$ cat config.mk
export PLATFORM = ihp-sg13g2
export DESIGN_NAME = alu_result_accum
export DESIGN_NICKNAME = d
export VERILOG_FILES = /design/src/rtl/alu_accum_pkg.sv /design/src/rtl/sat_add_s.sv /design/src/rtl/alu_result_accum.sv
export SDC_FILE = /design/constraint.sdc
export NUM_CORES = 1
export LEC_CHECK = 0
export BUFFER_PORTS_ARGS = -buffer_cell sg13g2_buf_4
export CORE_MARGIN = 22
export CORE_UTILIZATION = 50
export CTS_CLUSTER_SIZE = 4
export DETAILED_ROUTE_END_ITERATION = 6
export PLACE_DENSITY = 0.71
export SLEW_MARGIN = 20
export SYNTH_ARGS = -nofsm -noshare
export SYNTH_HDL_FRONTEND = slang
export SYNTH_SLANG_ARGS = --single-unit
$ cat constraint.sdc
create_clock -name clock -period 2.1 [get_ports clock]
set_input_delay 0.42 -clock clock [delete_from_list [all_inputs] [get_ports clock]]
set_output_delay 0.42 -clock clock [all_outputs]
set_load 0.01 [all_outputs]
$ cat src/rtl/alu_accum_pkg.sv
// Shared FSM encoding and saturation limits for the ALU result accumulator.
package alu_accum_pkg;
  typedef enum logic [1:0] {IDLE = 2'd0, ACCUM = 2'd1, DUMP = 2'd2} state_t;

  function automatic longint acc_max(input int nb);
    return (longint'(1) <<< (nb - 1)) - longint'(1);
  endfunction

  function automatic longint acc_min(input int nb);
    return -(longint'(1) <<< (nb - 1));
  endfunction
endpackage

$ cat src/rtl/sat_add_s.sv
// Signed NB+NB adder that clamps to the representable range and flags overflow.
module sat_add_s
  import alu_accum_pkg::*;
#(
  parameter int NB = 18
) (
  input  logic signed [NB-1:0] a,
  input  logic signed [NB-1:0] b,
  output logic signed [NB-1:0] sum,
  output logic                 ovf
);
  localparam logic signed [NB-1:0] MAXV = NB'(acc_max(NB));
  localparam logic signed [NB-1:0] MINV = NB'(acc_min(NB));

  logic [NB:0] full;

  always_comb begin
    full = {a[NB-1], a} + {b[NB-1], b};
    // Differing top two bits of the widened sum means the true result left the NB-bit range.
    ovf  = full[NB] ^ full[NB-1];
    if (!ovf)          sum = full[NB-1:0];
    else if (full[NB]) sum = MINV;
    else               sum = MAXV;
  end
endmodule

$ cat src/rtl/alu_result_accum.sv
// Windowed sum/mean/min/max/saturation accumulator for the ALU result stream.
module alu_result_accum
  import alu_accum_pkg::*;
#(
  parameter int NB_DATA  = 16,
  parameter int LOG2_WIN = 3,
  parameter int NB_ACC   = 18
) (
  input  logic                      clock,
  input  logic                      i_rst_n,
  input  logic signed [NB_DATA-1:0] i_data,
  input  logic                      i_valid,
  input  logic                      i_clear,
  output logic signed [NB_ACC-1:0]  o_sum,
  output logic signed [NB_ACC-1:0]  o_mean,
  output logic signed [NB_DATA-1:0] o_min,
  output logic signed [NB_DATA-1:0] o_max,
  output logic                      o_sat,
  output logic                      o_valid
);
  localparam int              CNT_W = LOG2_WIN + 1;
  localparam logic [CNT_W-1:0] WIN  = CNT_W'(1 << LOG2_WIN);

  state_t                    state, state_nxt;
  logic [CNT_W-1:0]          cnt, cnt_nxt;
  logic signed [NB_ACC-1:0]  acc, acc_nxt, add_sum, sample;
  logic signed [NB_DATA-1:0] mn, mx, mn_nxt, mx_nxt;
  logic                      sat, sat_nxt, add_ovf, start, done;

  assign sample = NB_ACC'(i_data);

  sat_add_s #(.NB(NB_ACC)) u_add (
    .a  (acc),
    .b  (sample),
    .sum(add_sum),
    .ovf(add_ovf)
  );

  // Any sample outside ACCUM opens a new window, including one arriving during DUMP.
  always_comb begin
    start   = (state != ACCUM);
    acc_nxt = start ? sample : add_sum;
    mn_nxt  = (start || i_data < mn) ? i_data : mn;
    mx_nxt  = (start || i_data > mx) ? i_data : mx;
    sat_nxt = start ? 1'b0 : (sat | add_ovf);
    cnt_nxt = start ? CNT_W'(1) : cnt + 1'b1;
    done    = i_valid && !i_clear && (cnt_nxt == WIN);
  end

  always_comb begin
    state_nxt = state;
    o_valid   = (state == DUMP);
    if (i_clear)             state_nxt = IDLE;
    else if (i_valid)        state_nxt = (cnt_nxt == WIN) ? DUMP : ACCUM;
    else if (state == DUMP)  state_nxt = IDLE;
  end

  always_ff @(posedge clock or negedge i_rst_n) begin
    if (!i_rst_n) begin
      state  <= IDLE;
      cnt    <= '0;
      acc    <= '0;
      mn     <= '0;
      mx     <= '0;
      sat    <= 1'b0;
      o_sum  <= '0;
      o_mean <= '0;
      o_min  <= '0;
      o_max  <= '0;
      o_sat  <= 1'b0;
    end else begin
      state <= state_nxt;
      if (i_clear) begin
        cnt <= '0;
        acc <= '0;
        sat <= 1'b0;
      end else if (i_valid) begin
        cnt <= cnt_nxt;
        acc <= acc_nxt;
        mn  <= mn_nxt;
        mx  <= mx_nxt;
        sat <= sat_nxt;
      end
      if (done) begin
        o_sum  <= acc_nxt;
        o_mean <= acc_nxt >>> LOG2_WIN;
        o_min  <= mn_nxt;
        o_max  <= mx_nxt;
        o_sat  <= sat_nxt;
      end
    end
  end
endmodule

==> flow_summary.json, run 1 <==
{
  "post_synth_num_cell_types": 36,
  "mean_syn_cell_area_um2": 15.1,
  "overall_die_width_um": 205,
  "endpoint_of_the_most_critical_setup_path": "acc[2]$_DFFE_PN0P_",
  "critical_path_peak_fanout": 7,
  "cts_root_buffer": "buf_8",
  "first_global_vias": 6467,
  "total_nets_after_synthesis": 875,
  "place.detailed.instances": 986,
  "timing.critical_path.from": "acc[3]$_DFFE_PN0P_",
  "combinationalPowerShare": 0.164,
  "detail_route.wl_per_cell_um": 26.3,
  "metal2_length_um": 14100,
  "reg2regPathDepth": 13,
  "grt_antenna_before_repair": 0,
  "arrival_time_at_the_worst_endpoint_ps": 2080,
  "clockPowerShare": 0.298,
  "p_sw_frac": 0.210,
  "hpwl_um": 21200,
  "final.setup_skew_ps": 5.10,
  "wire_length_of_the_first_global_routing_pass_um": 42500,
  "fraction_of_layout_instances_using_a_drive_strength_above_1": 0.139,
  "layout_commonest_cell": "buf_1",
  "clock_tree_from_tritoncts": "done",
  "route.antenna.remaining_nets": 0,
  "path_class": "flip-flop to flip-flop",
  "hold_viol": 0,
  "ys_seq_elements": 108,
  "drcViolationCount": 0,
  "num_vias": 6336,
  "stdcell_count": 1007,
  "fmax_mhz": 526,
  "fin_crit_sh": 0.905,
  "cts_repair_resize_count": 0,
  "syn-cell-area_um2": 12900,
  "num_io_pins": 90,
  "synthToLayoutAreaGrowth_pct": 17.6,
  "final.min_clock_period_ps": 1900,
  "post-cts-setup-buffers": 0,
  "max_fanout_violation_count": 1,
  "cts_htree_levels": 4,
  "die_height_um": 205,
  "cell_count_after_synthesis": 855,
  "power.density_cell_area_nw_per_um2": 388,
  "antennaDiodeCount": 0,
  "critPathRequiredTime_ps": 2280,
  "route.detailed.vias_per_inst": 6.29,
  "metal3_wirelength_um": 11600,
  "hold_slack_ps": 266,
  "reg2reg_slack_ps": 200,
  "power.sequential.fraction": 0.537,
  "detailroute.wirelength.metal4_um": 755,
  "finalNetCount": 1025,
  "cts.sinks": 108,
  "floorplan.core_area_um2": 25500,
  "numPortBuffers": 89,
  "max_slew.worst_pin.slew_ps": 364,
  "fp-row-count": 42,
  "drt_wl_total_um": 26500,
  "vdd_ir_drop_max_uv": 6860,
  "p_switching_uw": 1240,
  "grt_start_max_net_pins": 17,
  "status": "finished, violations left",
  "max_slew_margin": 0.855,
  "dr.pass1.iters": 4,
  "share_of_yosys_cell_area_claimed_by_the_top_area_cell_type": 0.410,
  "final-setup-viol-count": 0,
  "violations_in_the_final_reports": "fanout limit",
  "yosys_warnings": 1,
  "nWellTaps": 0,
  "drv.max_cap_violation_count": 0,
  "hold_path.class": "primary input to flip-flop",
  "grt-ovfl-total": 0,
  "cellLeakagePower_uw": 0.739,
  "timing.rr.start": "acc[3]$_DFFE_PN0P_",
  "gp_congestion": 0.539,
  "detailedRoute.firstIterationViolations": 382,
  "cts.reportedPaths.clkPinSlew_ps": 30,
  "slew_violations": 0,
  "synth-seq-area-share": 0.410,
  "die_area_um2": 41900,
  "route.top_layer_used": "Metal4",
  "p_int_uw": 4640,
  "holdPathStages": 2,
  "grt_setup_unrepaired": "no",
  "timing.rr.end": "acc[2]$_DFFE_PN0P_",
  "synth.top_cells.by_area": "dfrbpq_1 41%, mux2_1 11%, nor2_1 6.0%, o21ai_1 5.5%, a21oi_1 4.3%",
  "insertion_delay_ps": 300,
  "grtUsageTotal": 0.0866,
  "synth_top_area_cell": "dfrbpq_1",
  "worstSetupStartpointType": "flip-flop",
  "clock_buffer_depth": 2,
  "critical_path_endpoint_category": "flip-flop",
  "cts_hold_buf": 0,
  "cts_made_buffers": 17,
  "starting_density_of_the_core": 0.507,
  "layout.cells.most_common_list": "119 x buf_1, 108 x dfrbpq_1, 106 x nor2_1"
}
critical path, stage by stage (launching register included):
cell and delay [ps]:
dfrbpq_1 220, a22oi_1 120, nor2b_1 130, a221oi_1 80
buf_2 110, a21oi_2 80, buf_2 110, nand3_1 150
a21oi_2 140, nor3_2 70, buf_2 120, a21o_1 120
a221oi_1 210, a21oi_1 100
worst min-delay path by stage:
stage | from | endpoint | slack [ps]
6_report | i_clear | cnt[2]$_DFFE_PN0P_ | 270
5_1_grt | i_clear | acc[8]$_DFFE_PN0P_ | 240
4_1_cts | i_clear | acc[8]$_DFFE_PN0P_ | 240
3_5_place_dp | o_max[5]$_DFFE_PN0P_ | o_max[5]$_DFFE_PN0P_ | 280
3_3_place_gp | o_sum[1]$_DFFE_PN0P_ | o_sum[1]$_DFFE_PN0P_ | 280
2_1_floorplan | mn[15]$_DFFE_PN0P_ | mn[15]$_DFFE_PN0P_ | 280
cell type report:
| type | count | area (um2) |
|---|---|---|
| fill | 1378 | 10300 |
| multi-input combinational | 608 | 6470 |
| sequential | 108 | 5290 |
| timing repair buffer | 232 | 2430 |
| clock buffer | 17 | 749 |
| inverter | 38 | 207 |
| clock inverter | 4 | 21.8 |
power groups by stage:
stage	sequential [uW]	clock [uW]	combinational [uW]
3_5_place_dp	3180	0	955
4_1_cts	3160	1770	960
5_1_grt	3180	1840	1060
3_3_place_gp	3180	0	938
2_1_floorplan	3120	0	761
6_report	3160	1750	967
synthesized netlist by cell type:
cell and n:
a21o_1 21, buf_2 21, or4_1 2, inv_1 38
nor2b_1 11, nand2_2 1, nand2b_1 18, nand3b_1 3
nor3_2 1, buf_4 6, xnor2_1 14, a22oi_1 17
buf_1 68, nand2_1 53, buf_16 1, nand3_1 16
dfrbpq_1 108, or2_1 10, mux2_1 81, and4_1 1
a221oi_1 21, nor2_1 106, nor2_2 1, and3_2 1
nand4_1 9, nor3_1 35, and2_1 11, buf_8 5
a21oi_1 61, nor4_1 12, or3_1 4, o21ai_1 78
and3_1 4, xor2_1 10, a21oi_2 4, nor4_2 2
stage by stage:
| stage | utilization | setup slack (ps) | instance area (um2) | TNS, ps | total power [uW] |
|---|---|---|---|---|---|
| after detailed placement | 0.566 | -49.6 | 14400 | -242 | 4140 |
| after global routing | 0.596 | 73.4 | 15200 | 0 | 6080 |
| after CTS | 0.596 | 219 | 15200 | 0 | 5890 |
| after floorplan | - | 122 | 12900 | 0 | 3890 |
| final | 0.596 | 199 | 15200 | 0 | 5880 |
| after global placement | 0.566 | 34.1 | 14400 | 0 | 4120 |
routing by layer:
metal / GRT usage / vias to the layer above
Metal1: - / 3322
Metal2: 0.217 / 2896
Metal5: 0 / -
Metal4: 0.000955 / 0
Metal3: 0.137 / 118
registers in the layout (all words and copies together), names as in the netlist:
register	cells
acc	18
mn	16
cnt	4
o_sat	1
o_sum	18
mx	16
sat	1
state	2
o_min	16
o_max	16
logic make-up (layout without fill, tap and decap cells):
logic type,after synthesis,after routing,synth area share
buf+inv,139,291,0.0885
flops,108,108,0.410
mux,81,81,0.114
simple gates,301,301,0.200
compound gates,202,202,0.161
xor+xnor,24,24,0.0270
(Power assumes the default switching activity.)
==> run 2, diff against run 1 <==
- ABC_AREA: not set -> 1
- PLACE_DENSITY: 0.71 -> 0.72
==> flow_summary.json, run 2 <==
{
  "final-setup-viol-count": 38,
  "violations_in_the_final_reports": "fanout limit, setup timing",
  "wire_length_of_the_first_global_routing_pass_um": 39700,
  "power.sequential.fraction": 0.549,
  "synth_top_flop_cell": "dfrbpq_1",
  "grt_antenna_before_repair": 0,
  "grt_start_max_net_pins": 17,
  "die_height_um": 193,
  "final.min_clock_period_ps": 2390,
  "max_slew_margin": 0.872,
  "cts.reportedPaths.clkPinSlew_ps": 30,
  "synth_top_area_cell": "dfrbpq_1",
  "arrival_time_at_the_worst_endpoint_ps": 2580,
  "layout.filler_cells": 1059,
  "finalCoreUtilization": 0.658,
  "slew_violations": 0,
  "timing.final.ws_setup_ps": -294,
  "critical_path_endpoint_category": "flip-flop",
  "cell_count_after_synthesis": 802,
  "p_switching_uw": 1100,
  "gp_congestion": 0.513,
  "worstSetupStartpointType": "flip-flop",
  "fraction_of_layout_instances_using_a_drive_strength_above_1": 0.170,
  "antennaDiodeCount": 0,
  "path_class": "flip-flop to flip-flop",
  "hpwl_um": 19500,
  "combinationalPowerShare": 0.133,
  "power.density_cell_area_nw_per_um2": 380,
  "starting_density_of_the_core": 0.504,
  "fmax_mhz": 418,
  "post_synth_num_cell_types": 26,
  "num_vias": 6269,
  "drv.max_cap_violation_count": 0,
  "floorplan.core_area_um2": 21900,
  "vdd_ir_drop_max_uv": 15600,
  "ff_latch_area_um2": 5290,
  "placed_cell_area_um2": 13100,
  "syn-cell-area_um2": 11000,
  "cts_root_buffer": "buf_8",
  "final.setup_skew_ps": 6.75,
  "mean_syn_cell_area_um2": 13.8,
  "max_slew.worst_pin.slew_ps": 322,
  "drcViolationCount": 0,
  "overall_die_width_um": 193,
  "nWellTaps": 0,
  "design_power_total_uw": 5480,
  "status": "finished, violations left",
  "total_nets_after_synthesis": 822,
  "num_io_pins": 90,
  "numPortBuffers": 89,
  "synth-seq-area-share": 0.480,
  "clockPowerShare": 0.318,
  "hold_viol": 0,
  "finalNetCount": 1073,
  "ys_seq_elements": 108,
  "dr.pass1.iters": 5,
  "first_global_vias": 6057,
  "fin_area_um2": 14400,
  "cts_htree_levels": 4,
  "clock_tree_from_tritoncts": "done",
  "layout_commonest_cell": "nand2_1",
  "critical_path_peak_fanout": 2,
  "route.detailed.vias_per_inst": 5.94,
  "cts.sinks": 108,
  "detail_route.wl_per_cell_um": 24.6,
  "cellLeakagePower_uw": 0.582,
  "grt-ovfl-total": 0,
  "p_int_uw": 4370,
  "cts_made_buffers": 17,
  "share_of_yosys_cell_area_claimed_by_the_top_area_cell_type": 0.480,
  "hold_path.class": "flip-flop to flip-flop",
  "route.antenna.remaining_nets": 0,
  "critical_path.slowest_cell": "dfrbpq_2",
  "grtUsageTotal": 0.0941,
  "die_area_um2": 37100,
  "insertion_delay_ps": 310,
  "layout.cells.most_common_list": "189 x nand2_1, 165 x buf_1, 106 x dfrbpq_1",
  "yosysMostFrequentCell": "nand2_1",
  "synth_top_cells_by_count": "205 x nand2_1, 108 x dfrbpq_1, 74 x a21oi_1, 74 x nor2_1, 71 x o21ai_1",
  "drt_wl_total_um": 25900,
  "p_sw_frac": 0.201,
  "clock_buffer_depth": 2,
  "synthToLayoutAreaGrowth_pct": 30.5,
  "biggestRegsByFlops": "acc (18), o_sum (18)",
  "total_area_of_multi_input_combinational_cells_um2": 5010,
  "critPathRequiredTime_ps": 2290,
  "fp-row-count": 39,
  "synth.top_cells.by_area": "dfrbpq_1 48%, nand2_1 13%, a21oi_1 6.1%, o21ai_1 5.8%, nor2_1 4.9%",
  "critical_path.max_stage_delay_ps": 200,
  "cp_common_cell": "buf_1",
  "yosys_warnings": 1,
  "max_fanout_violation_count": 1,
  "fin_crit_sh": 1.14,
  "grt_setup_unrepaired": "yes",
  "detailedRoute.firstIterationViolations": 374
}
[run 2: cell count changes after synthesis, moves of 23 or more]
cell | previous run | this run
mux2_1 | 81 | 3
nand3_1 | 16 | 51
nor3_1 | 35 | 4
nand2_1 | 53 | 205
nor2_1 | 106 | 74
buf_1 | 68 | 45
inv_1 | 38 | 65
[run 2: power groups by stage]
stage | Clock, uW | Sequential [uW] | Combinational, uW
after CTS | 1770 | 3000 | 679
after detailed placement | 0 | 3030 | 645
after floorplan | 0 | 3000 | 406
after global placement | 0 | 3020 | 624
after global routing | 1840 | 3020 | 803
final | 1740 | 3010 | 728
[run 2: logic make-up (layout without fill, tap and decap cells)]
logic type                Yosys count  after routing  synth area share
and+or+nand+nor                   395            395             0.284
AOI/OAI and AO/OA                 164            164             0.140
buffers and inverters             118            371            0.0727
DFF                               108            108             0.480
xor gates and xnor gates           14             14            0.0184
muxes                               3              3           0.00494
[run 2: cell type report]
| type | instances | share of cell area |
|---|---|---|
| Sequential cell | 108 | 0.368 |
| Multi-Input combinational cell | 576 | 0.348 |
| Timing Repair Buffer | 285 | 0.206 |
| Clock buffer | 17 | 0.0521 |
| Inverter | 65 | 0.0246 |
| Clock inverter | 4 | 0.00151 |
[run 2: final timing paths]
path                                               to             startpoint  cells after the start  slack (ps)
worst max-delay path             o_sum[4]$_DFFE_PN0P_     acc[0]$_DFFE_PN0P_                     30        -290
worst max register to register   o_sum[4]$_DFFE_PN0P_     acc[0]$_DFFE_PN0P_                     30        -290
worst min-delay path            o_min[14]$_DFFE_PN0P_  o_min[14]$_DFFE_PN0P_                      2         300
min in group asynchronous       o_min[15]$_DFFE_PN0P_                i_rst_n                      2         450
worst min register to register  o_min[14]$_DFFE_PN0P_  o_min[14]$_DFFE_PN0P_                      2         300
max in group asynchronous          acc[3]$_DFFE_PN0P_                i_rst_n                      3        1220
[run 2: critical path: cells and delay by family, from the launching register on]
kind / cells / cell delay, ps
flops: 1 / 200
xor+xnor: 1 / 110
compound gates: 1 / 140
buf+inv: 19 / 1290
simple gates: 9 / 540
[run 2: repair_timing]
action	4_1_cts	5_1_grt
setup buffers	47	15
hold buffers	0	0
setup endpoints to repair	36	49
resized for setup	5	22
pin swaps	2	10
[run 2: through the flow]
| stage | TNS, ps | cells | hold WS [ps] | worst slack (ps) |
|---|---|---|---|---|
| 6_report | -6260 | 1055 | 296 | -294 |
| 5_1_grt | -14320 | 1055 | 281 | -441 |
| 4_1_cts | -2200 | 1049 | 280 | -92.9 |
| 3_5_place_dp | -18260 | 982 | 289 | -357 |
| 3_3_place_gp | -15180 | 982 | 272 | -288 |
| 2_1_floorplan | -2560 | 802 | 261 | -101 |
[run 2: routing by layer]
metal / track usage / up-vias / wire length, um
Metal5: 0 / - / 32
Metal3: 0.137 / 235 / 10800
Metal1: - / 3198 / -
Metal2: 0.247 / 2832 / 13700
Metal4: 0.00600 / 4 / 1400
==> run 3, diff against run 2 <==
- CORE_UTILIZATION: 50 -> 58
- PLACE_DENSITY: 0.72 -> 0.82
==> flow_summary.json, run 3 (synthesis results as in run 2) <==
{
  "fin_crit_sh": 1.13,
  "p_switching_uw": 1020,
  "vdd_ir_drop_max_uv": 7200,
  "status": "finished, violations left",
  "critPathRequiredTime_ps": 2330,
  "p_sw_frac": 0.211,
  "p_int_uw": 3790,
  "timing.final.ws_setup_ps": -275,
  "first_global_vias": 6246,
  "grt.busiest_layer": "Metal2",
  "grt_setup_unrepaired": "yes",
  "drv.max_cap_violation_count": 0,
  "drcViolationCount": 0,
  "dr.pass1.iters": 4,
  "fraction_of_layout_instances_using_a_drive_strength_above_1": 0.167,
  "max_fanout_violation_count": 1,
  "gp_congestion": 0.537,
  "hold_slack_ps": 250,
  "wire_length_of_the_first_global_routing_pass_um": 39800,
  "clock_buffer_depth": 2,
  "layout_commonest_cell": "buf_1",
  "grt_util_metal2": 0.267,
  "slew_violations": 0,
  "max_slew.worst_pin.slew_ps": 365,
  "drt_wl_total_um": 25600,
  "fp-row-count": 36,
  "starting_density_of_the_core": 0.588,
  "nWellTaps": 0,
  "detailedRoute.firstIterationViolations": 425,
  "grt-ovfl-total": 0,
  "route.antenna.remaining_nets": 0,
  "fin_area_um2": 14000,
  "critical_path_endpoint_category": "flip-flop",
  "pre_cts_ws_ps": -369,
  "finalCoreUtilization": 0.745,
  "power.sequential.fraction": 0.625,
  "combinationalPowerShare": 0.151,
  "detail_route.wl_per_cell_um": 24.2,
  "critical_path_peak_fanout": 7,
  "worstSetupStartpointType": "flip-flop",
  "grt_use_metal4": 0.00409,
  "final.setup_skew_ps": 6.82,
  "clock_tree_from_tritoncts": "done",
  "insertion_delay_ps": 350,
  "cts_htree_levels": 4,
  "fmax_mhz": 421,
  "max_slew_margin": 0.854,
  "power.density_cell_area_nw_per_um2": 344,
  "setup_total_negative_slack_ps": -8250,
  "clockPowerShare": 0.224,
  "hold_path.class": "primary input to flip-flop",
  "cts_hold_buf": 0,
  "final.min_clock_period_ps": 2370,
  "antennaDiodeCount": 0,
  "grt_antenna_before_repair": 0,
  "final-setup-viol-count": 38,
  "floorplan.core_area_um2": 18700,
  "cts_root_buffer": "buf_4",
  "cts.sinks": 108,
  "synthToLayoutAreaGrowth_pct": 26.6,
  "cts.reportedPaths.clkPinSlew_ps": 40,
  "route.detailed.vias_per_inst": 6.04,
  "path_class": "flip-flop to flip-flop",
  "violations_in_the_final_reports": "fanout limit, setup timing",
  "hpwl_um": 19300,
  "grtUsageTotal": 0.104,
  "hold_viol": 0,
  "num_vias": 6415,
  "num_io_pins": 90,
  "finalNetCount": 1080,
  "cts_made_buffers": 17,
  "placed_cell_area_um2": 13000,
  "gr-usage-metal3": 0.158,
  "die_area_um2": 33100,
  "numPortBuffers": 89,
  "biggestRegsByFlops": "acc (18), o_sum (18)",
  "cellLeakagePower_uw": 0.397,
  "die_height_um": 182,
  "overall_die_width_um": 182,
  "grt_start_max_net_pins": 17,
  "arrival_time_at_the_worst_endpoint_ps": 2600,
  "layout.cells.most_common_list": "183 x buf_1, 180 x nand2_1, 106 x dfrbpq_1"
}
-- run 3: cell types whose count changed in the layout (fill, tap and decap cells not counted), moves of 3 or more --
cell / delta
nand2_1: -9
buf_16: -16
buf_1: +18
buf_8: +6
buf_2: -3
nand2_2: +9
-- run 3: what timing repair did --
item / in CTS / in global routing
pin swaps: 4 / 11
endpoints found under the hold margin: 0 / 0
setup buffers: 57 / 14
setup endpoints to repair: 36 / 52
resized for setup: 8 / 23
-- run 3: stage by stage --
stage	total power [uW]	std cells
final	4810	1062
after global routing	4980	1062
after CTS	4770	1053
after detailed placement	3660	977
after global placement	3630	977
after floorplan	3410	802
-- run 3: per-layer routing --
metal	vias to the layer above	part of all wire	routed length, um
Metal1	3194	-	-
Metal2	2944	0.51	13100
Metal3	273	0.43	10900
Metal4	4	0.061	1570
Metal5	-	0.00047	12
-- run 3: area by class of cell --
cell class | count | area (um2)
Sequential cell | 108 | 5290
Multi-Input combinational cell | 576 | 5040
Fill cell | 851 | 4780
Timing Repair Buffer | 292 | 2870
Clock buffer | 17 | 392
Inverter | 65 | 354
Clock inverter | 4 | 21.8
-- run 3: critical path, cell delays in order (launching register included) --
cell and delay [ps]:
dfrbpq_2 210, nor2_2 40, o21ai_1 150, nand2_2 80
nand2_2 50, nand2_2 50, nand3_1 50, nand3_1 110
nand2_2 50, nand3_1 110, nand2_2 60, nand3_1 110
nand2_2 60, nand3_1 120, nand2_2 60, nand3_1 150
nand2_2 60, nand4_1 120, buf_1 110, nand2_2 40
a21oi_2 110, buf_8 120, nand2_2 40, nand3_1 110
nand2_1 60
-- run 3: final timing paths --
check / startpoint / end / slack, ps / cells past startpoint
max in group asynchronous: i_rst_n / o_sum[7]$_DFFE_PN0P_ / 1280 / 3
min in group asynchronous: i_rst_n / o_max[0]$_DFFE_PN0P_ / 280 / 1
hold / removal: i_valid / sat$_DFFE_PN0P_ / 250 / 3
setup / recovery: acc[1]$_DFFE_PN0P_ / o_sum[0]$_DFFE_PN0P_ / -270 / 24
hold reg to reg: o_max[15]$_DFFE_PN0P_ / o_max[15]$_DFFE_PN0P_ / 300 / 2
setup reg to reg: acc[1]$_DFFE_PN0P_ / o_sum[0]$_DFFE_PN0P_ / -270 / 24
-- run 3: power groups by stage --
stage,sequential (uW),clock (uW),combinational [uW]
global placement,3020,0,603
finish,3000,1080,728
global route,3010,1180,798
detailed placement,3030,0,630
floorplan,3000,0,406
CTS,3000,1100,669
